[src/rtl/expr_pkg.sv]
// Shared types and constants for the expression checker.
package expr_pkg;

  typedef enum logic [1:0] {S_EMPTY, S_NUM, S_OP, S_ERR} state_t;
  typedef enum logic [1:0] {C_DIG, C_OP, C_BAD} cls_t;

  localparam logic [7:0] CH_0    = 8'h30;
  localparam logic [7:0] CH_9    = 8'h39;
  localparam logic [7:0] CH_PLUS = 8'h2B;
  localparam logic [7:0] CH_MUL  = 8'h2A;

endpackage

[src/rtl/expr_char_class.sv]
// Combinational ASCII byte classifier: digit / operator / other.
module expr_char_class
  import expr_pkg::*;
(
  input  logic [7:0] ch,
  output cls_t       cls,
  output logic       is_mul,
  output logic [3:0] digit
);

  // Decode class; digit value is the low nibble of "0".."9".
  always_comb begin
    cls    = C_BAD;
    is_mul = 1'b0;
    digit  = 4'd0;
    if (ch >= CH_0 && ch <= CH_9) begin
      cls   = C_DIG;
      digit = ch[3:0];
    end else if (ch == CH_PLUS) begin
      cls = C_OP;
    end else if (ch == CH_MUL) begin
      cls    = C_OP;
      is_mul = 1'b1;
    end
  end

endmodule

[config.mk]
export PLATFORM = asap7
export DESIGN_NAME = expr_char_class
export DESIGN_NICKNAME = d
export VERILOG_FILES = /design/src/rtl/expr_pkg.sv /design/src/rtl/expr_char_class.sv
export SDC_FILE = /design/constraint.sdc
export NUM_CORES = 1
export LEC_CHECK = 0
export BUFFER_PORTS_ARGS = -buffer_cell BUFx2_ASAP7_75t_R
export CORE_AREA = 1 1 5.1 5.3
export CORNER = WC
export DETAILED_ROUTE_END_ITERATION = 7
export DIE_AREA = 0 0 6.1 6.3
export PLACE_DENSITY_LB_ADDON = 0.2
export SYNTH_ARGS = -nofsm -noshare
export SYNTH_HDL_FRONTEND = slang
export SYNTH_SLANG_ARGS = --single-unit
[constraint.sdc]
# times in ps, capacitances in fF
create_clock -name vclk -period 565
set_clock_uncertainty 10 [all_clocks]
set_input_delay 169.5 -clock vclk [all_inputs]
set_output_delay 169.5 -clock vclk [all_outputs]
set_load 0.5 [all_outputs]
==> results of run 1 <==
power groups by stage:
stage                     Clock [W]  Sequential [W]  Combinational (W)
final                             0               0         0.00000222
after global routing              0               0         0.00000235
after CTS                         0               0         0.00000224
after detailed placement          0               0         0.00000224
after global placement            0               0         0.00000226
after floorplan                   0               0        0.000000942
layout make-up:
| class | instances | area [um^2] | area share |
|---|---|---|---|
| inverters | 5 | 0.233 | 0.0643 |
| well taps | 30 | 0.875 | 0.241 |
| multi-input cells | 13 | 1.43 | 0.394 |
| repair buffers | 15 | 1.09 | 0.301 |
path summary, 6_finish.rpt:
kind,end,slack (ps),from
max,cls[1],34,ch[3]
min,is_mul,392,ch[0]
critical path, delay by kind of cell:
kind            cells  cell delay [ps]
buf+inv             3               68
simple gates        1               82
compound gates      1               32
metrics by stage:
step	setup slack, ps	util	std cells	total power [W]	hold slack [ps]
after floorplan	87.0	-	19	0.000000942	338
after global placement	32.7	0.221	63	0.00000226	394
after detailed placement	33.0	0.221	63	0.00000224	394
after CTS	32.9	0.221	63	0.00000224	394
after global routing	27.8	0.221	63	0.00000235	396
final	33.9	0.221	63	0.00000222	392
kinds of logic after synthesis:
group,Yosys count,share of synthesized area
buf+inv,6,0.183
compound gates,2,0.200
simple gates,11,0.617
metal layers:
layer | track usage | vias up | share of wire | routed length, um
M1 | - | 92 | - | -
M3 | 0.0203 | 19 | 0.28 | 17
M5 | 0 | 0 | 0 | 0
M4 | 0.0172 | 1 | 0.23 | 14
M2 | 0.0519 | 105 | 0.47 | 28
M6 | 0 | 0 | 0 | 0
M7 | 0 | - | 0 | 0
layout by cell type, fill, tap and decap left out:
| cell type | netlist | final |
|---|---|---|
| NAND2x1 | 2 | 2 |
| INVx2 | 1 | 1 |
| AND4x1 | 1 | 1 |
| OA211x2 | 1 | 1 |
| NOR2x1 | 2 | 2 |
| OR3x1 | 1 | 1 |
| NOR3x1 | 1 | 1 |
| AO31x2 | 1 | 1 |
| AND3x1 | 3 | 3 |
| BUFx2 | 0 | 15 |
| INVx1 | 4 | 4 |
| OR4x2 | 1 | 1 |
==> impl_metrics.csv, run 1 <==
group,metric,value,unit
critical_path,cpMostUsedCell,"BUFx2",
routing,drc_errors,0,
layout,final_cell_area,3.63,um^2
die,pin_count,15,
flow_run,drv_cap,0,
yosys,synth_cells,19,
global_routing,grt_pass1_wl,89,um
critical_path,crit_chain,"BUFx2 > INVx2 > OR4x2 > AO31x2 > BUFx2",
global_routing,grt_max_degree,6,
critical_path,critPathArrivalTime,352,ps
yosys,yosysMostFrequentCell,"INVx1",
yosys,netlist_area,1.75,um^2
power,p_clk_frac,0,
sta,min_period_over_period,0.940,
yosys,yosys_warnings,1,
status,status,"complete, no violations",
yosys,synthTopCellsByCount,"INVx1, AND3x1, NAND2x1, NOR2x1",
sta,min_period,531,ps
placement,placed_cell_area,3.63,um^2
routing,routed_via_density,3.44,
power,p_leak,39.2,nW
die,coreArea,16.4,um^2
placement,io_buffer_count,15,
yosys,ys_seq_area_frac,0,
sta,grt_setup_unrepaired,"false",
die,rows,15,
sta,worst_slew_pin_slew,51.7,ps
die,start_util,0.107,
power,seqPwrFrac,0,
die,die_area,38.4,um^2
layout,area_growth,107,%
layout,seq_cells,0,
hold_path,hold-path-cell-count,3,
yosys,synth_top_area_cell,"AND3x1",
routing,drtPass1Iterations,2,
clocking,cts_resized,0,
die,die_x,6.10,um
yosys,syn-num-nets,27,
power,pwr-share-comb,1.000,
layout,clock_buffers,0,
sta,finalSetupTns,0,ps
global_routing,grt_pass1_vias,185,
yosys,ys_types,12,
sta,hold_viol,0,
sta,maxSlewViolCount,0,
layout,drive_gt1_frac,0.576,
critical_path,cpPeakStageDelay,82,ps
placement,hpwl,54.4,um
clocking,cts_setup_buffers,0,
routing,drtIter0Drc,11,
critical_path,cp_slowest_cell,"OR4x2",
sta,fmaxAchievable,1.88,GHz
critical_path,crit_fanout,5,
placement,place_congestion,0.461,
layout,diodes,0,
power,p_int,0.00000104,W
routing,avgRoutedWirePerCell,0.952,um
sta,max-slew-margin-rel,0.838,
power,power_switching,0.00000114,W
critical_path,crit_required,386,ps
yosys,yosys.area.top_type_share,0.150,
routing,drtAntennaViolNets,0,
power,switching_share,0.512,
global_routing,overflow,0,
routing,wl,60,um
critical_path,endpoint_kind,"output pin",
yosys,synthTopCellsByArea,"AND3x1, AO31x2, INVx1",
routing,vias,217,
global_routing,track_usage,0.0175,
layout,fin_nets,43,
power,peakVddDrop,0.0000891,V
critical_path,worst-setup-path-type,"primary input to output pin",
layout,seqCellArea,0,um^2
power,power.density,612,nW/um^2
layout,num-fill-cells,92,
critical_path,worstSetupStartpointType,"primary input",
sta,setup_violations,0,
clocking,postCtsHoldBufs,0,
hold_path,hold_path_class,"primary input to output pin",
yosys,synth_area_per_cell,0.0921,um^2
die,die-height,6.30,um
Power figures use the tool's default switching activity.
==> run 2, diff against run 1 <==
--- a/config.mk
+++ b/config.mk
@@ -12,2 +12,3 @@
 export DIE_AREA = 0 0 6.1 6.3
+export MAX_ROUTING_LAYER = M5
 export PLACE_DENSITY_LB_ADDON = 0.2
==> constraint.sdc (replaced) <==
# times in ps, capacitances in fF
create_clock -name vclk -period 565
set_clock_uncertainty 10 [all_clocks]
set_input_delay 84.75 -clock vclk [all_inputs]
set_output_delay 84.75 -clock vclk [all_outputs]
set_load 0.5 [all_outputs]
==> run 2 against run 1 <==
Fmax rose by 46%. Critical path depth did not move. Die area did not move. Hold slack got worse by 170 ps. Sequential cell count did not move. Power rose by 0.21%. Non-clock buffer count did not move. Final cell count did not move. Critical endpoint unchanged.
==> impl_metrics.csv, run 2 (synthesis gave the netlist of run 1 again) <==
group,metric,value,unit
sta,hold_viol,0,
power,peakVddDrop,0.000104,V
critical_path,crit_chain,"BUFx2 > INVx2 > OR4x2 > AO31x2 > BUFx2",
die,start_util,0.107,
placement,placed_cells,63,
status,status,"complete, no violations",
global_routing,overflow,0,
flow_run,drv_cap,0,
die,die_area,38.4,um^2
global_routing,track_usage,0.0220,
layout,area_growth,107,%
clocking,postCtsHoldBufs,0,
die,die-height,6.30,um
sta,worst_slew_pin_slew,54.0,ps
placement,place_congestion,0.497,
sta,finalSetupTns,0,ps
sta,fmaxAchievable,2.76,GHz
hold_path,min_from,"ch[0]",
layout,final_common_cell,"BUFx2",
critical_path,crit_fanout,5,
sta,min_period,363,ps
layout,final_cell_area,3.63,um^2
global_routing,grt_pass1_vias,191,
power,power.density,613,nW/um^2
critical_path,cp_slowest_cell,"OR4x2",
power,power,0.00000222,W
routing,drtIter0Drc,5,
global_routing,grt_pass1_wl,86,um
sta,setup_violations,0,
die,pin_count,15,
layout,seqCellArea,0,um^2
layout,seq_cells,0,
hold_path,hold-path-cell-count,3,
critical_path,critPathArrivalTime,268,ps
sta,grt_setup_unrepaired,"false",
sta,maxSlewViolCount,0,
die,die_x,6.10,um
die,coreArea,16.4,um^2
routing,routed_via_density,3.43,
routing,vias,216,
critical_path,startpoint,"ch[3]",
routing,drtAntennaViolNets,0,
die,rows,15,
layout,fin_nets,43,
placement,placed_cell_area,3.63,um^2
clocking,cts_resized,0,
power,p_leak,39.2,nW
clocking,cts_setup_buffers,0,
layout,layout_common_cells,"BUFx2, INVx1, AND3x1",
layout,diodes,0,
layout,stdcell_count,63,
critical_path,cpPeakStageDelay,82,ps
critical_path,crit_required,470,ps
critical_path,cpMostUsedCell,"BUFx2",
sta,min_period_over_period,0.642,
routing,avgRoutedWirePerCell,0.889,um
critical_path,endpoint_kind,"output pin",
layout,clock_buffers,0,
routing,drtPass1Iterations,2,
placement,io_buffer_count,15,
sta,max-slew-margin-rel,0.831,
layout,drive_gt1_frac,0.576,
critical_path,worst-setup-path-type,"primary input to output pin",
hold_path,hold_path_class,"primary input to output pin",
critical_path,worstSetupStartpointType,"primary input",
routing,drc_errors,0,
routing,wl,56,um
global_routing,grt_max_degree,6,
placement,hpwl,50.6,um
run 2: cell counts in the layout (fill, tap and decap cells not counted):
Identical to the previous run, type by type.
run 2: final cells by class:
type	instances	area [um^2]
Timing Repair Buffer	15	1.09
Inverter	5	0.233
Multi-Input combinational cell	13	1.43
Tap cell	30	0.875
Fill cell	95	12.8
run 2: path summary, 6_finish.rpt:
check	to	slack (ps)
worst max-delay path	cls[1]	202
worst min-delay path	is_mul	222
run 2: metal layers:
metal,GRT usage,part of all wire,wire length (um),vias up
M7,-,0,0,-
M6,-,0,0,0
M5,0,0,0,0
M4,0.0115,0.20,11,1
M3,0.0212,0.25,14,19
M2,0.0529,0.52,29,104
M1,-,-,-,92
run 2: where the power goes:
part           internal, W  switching (W)
Clock                    0              0
Combinational   0.00000104     0.00000114
Sequential               0              0
Total           0.00000104     0.00000114
run 2: critical path, delay by kind of cell:
family | cells | cell delay (ps)
buf+inv | 3 | 68
compound gates | 1 | 33
simple gates | 1 | 82
run 2: stage by stage:
step | worst slack [ps] | hold slack, ps | util
2_1_floorplan | 256 | 169 | -
3_3_place_gp | 201 | 223 | 0.221
3_5_place_dp | 202 | 222 | 0.221
4_1_cts | 201 | 223 | 0.221
5_1_grt | 197 | 225 | 0.221
6_report | 202 | 222 | 0.221
==> run 3, diff against run 2 <==
clock period = 335 ps   (was 565 ps; I/O delays follow)
==> run 3 against run 2 <==
Via count decreased by 2.8%. Power increased by 66%. Largest cell class unchanged. Hold slack got worse by 69 ps.
==> impl_metrics.csv, run 3 (synthesis gave the netlist of run 1 again) <==
group,metric,value,unit
routing,drc_errors,0,
sta,holdWs,153,ps
die,pin_count,15,
layout,seqCellArea,0,um^2
power,power,0.00000370,W
sta,setup_violations,0,
routing,avgRoutedWirePerCell,0.889,um
clocking,postCtsHoldBufs,0,
critical_path,critPathArrivalTime,234,ps
layout,seq_cells,0,
layout,final_common_cell,"BUFx2",
global_routing,grt_pass1_wl,88,um
critical_path,startpoint,"ch[3]",
sta,hold_viol,0,
placement,place_congestion,0.482,
layout,diodes,0,
routing,drtIter0Drc,8,
clocking,cts_resized,0,
layout,clock_buffers,0,
routing,wl,56,um
placement,io_buffer_count,15,
layout,layout_common_cells,"BUFx2, INVx1, AND3x1",
flow_run,drv_cap,0,
global_routing,overflow,0,
die,coreArea,16.4,um^2
critical_path,crit_fanout,5,
layout,fin_nets,43,
die,start_util,0.107,
status,status,"complete, no violations",
global_routing,track_usage,0.0217,
routing,drtAntennaViolNets,0,
sta,maxSlewViolCount,0,
critical_path,endpoint_kind,"output pin",
hold_path,min_from,"ch[0]",
die,die-height,6.30,um
routing,drtPass1Iterations,2,
routing,routed_via_density,3.33,
sta,min_period_over_period,0.878,
power,peakVddDrop,0.000160,V
sta,grt_setup_unrepaired,"false",
die,die_x,6.10,um
sta,max-slew-margin-rel,0.835,
layout,drive_gt1_frac,0.576,
hold_path,hold_path_class,"primary input to output pin",
power,p_leak,39.2,nW
layout,area_growth,107,%
clocking,cts_setup_buffers,0,
sta,fmaxAchievable,3.40,GHz
die,die_area,38.4,um^2
placement,hpwl,53.1,um
critical_path,endpoint,"cls[1]",
critical_path,worstSetupStartpointType,"primary input",
power,power.density,1020,nW/um^2
global_routing,grt_pass1_vias,192,
global_routing,grt_max_degree,6,
sta,worst_slew_pin_slew,52.7,ps
die,rows,15,
routing,vias,210,
sta,finalSetupTns,0,ps
critical_path,crit_required,275,ps
sta,min_period,294,ps
critical_path,worst-setup-path-type,"primary input to output pin",
==> run 3: cell counts in the layout (fill, tap and decap cells not counted) <==
No cell type changed its count.
==> run 3: area by class of cell <==
type,count,area (um^2)
repair buffers,15,1.09
fillers,96,12.8
inverters,5,0.233
multi-input cells,13,1.43
well taps,30,0.875
==> run 3: critical path, cell delays in order <==
cell and delay, ps:
BUFx2 24, INVx2 17, OR4x2 82, AO31x2 33, BUFx2 27
==> run 3: routing by layer <==
| metal | GRT usage | vias to the layer above | wire, um |
|---|---|---|---|
| M3 | 0.0269 | 17 | 18 |
| M4 | 0.00688 | 1 | 10 |
| M7 | - | - | 0 |
| M2 | 0.0488 | 100 | 28 |
| M5 | 0 | 0 | 0 |
| M6 | - | 0 | 0 |
| M1 | - | 92 | - |
==> run 3: how the worst min path moves through the flow <==
stage	cells after the start	endpoint	slack (ps)
2_1_floorplan	1	is_mul	100
3_3_place_gp	3	is_mul	154
3_5_place_dp	3	is_mul	154
4_1_cts	3	is_mul	154
5_1_grt	3	is_mul	155
6_report	3	is_mul	153
==> run 3: per-stage QoR <==
step / instance area (um^2) / worst slack, ps / utilization / std cells
finish: 3.63 / 41.0 / 0.221 / 63
global placement: 3.63 / 40.4 / 0.221 / 63
detailed placement: 3.63 / 39.9 / 0.221 / 63
floorplan: 1.75 / 95.5 / - / 19
CTS: 3.63 / 39.5 / 0.221 / 63
global route: 3.63 / 35.8 / 0.221 / 63
==> run 3: power breakdown <==
group | total, W | switching, W | leakage (nW) | internal [W]
Sequential | 0 | 0 | 0 | 0
Combinational | 0.00000370 | 0.00000190 | 39.2 | 0.00000176
Clock | 0 | 0 | 0 | 0
Total | 0.00000370 | 0.00000190 | 39.2 | 0.00000176
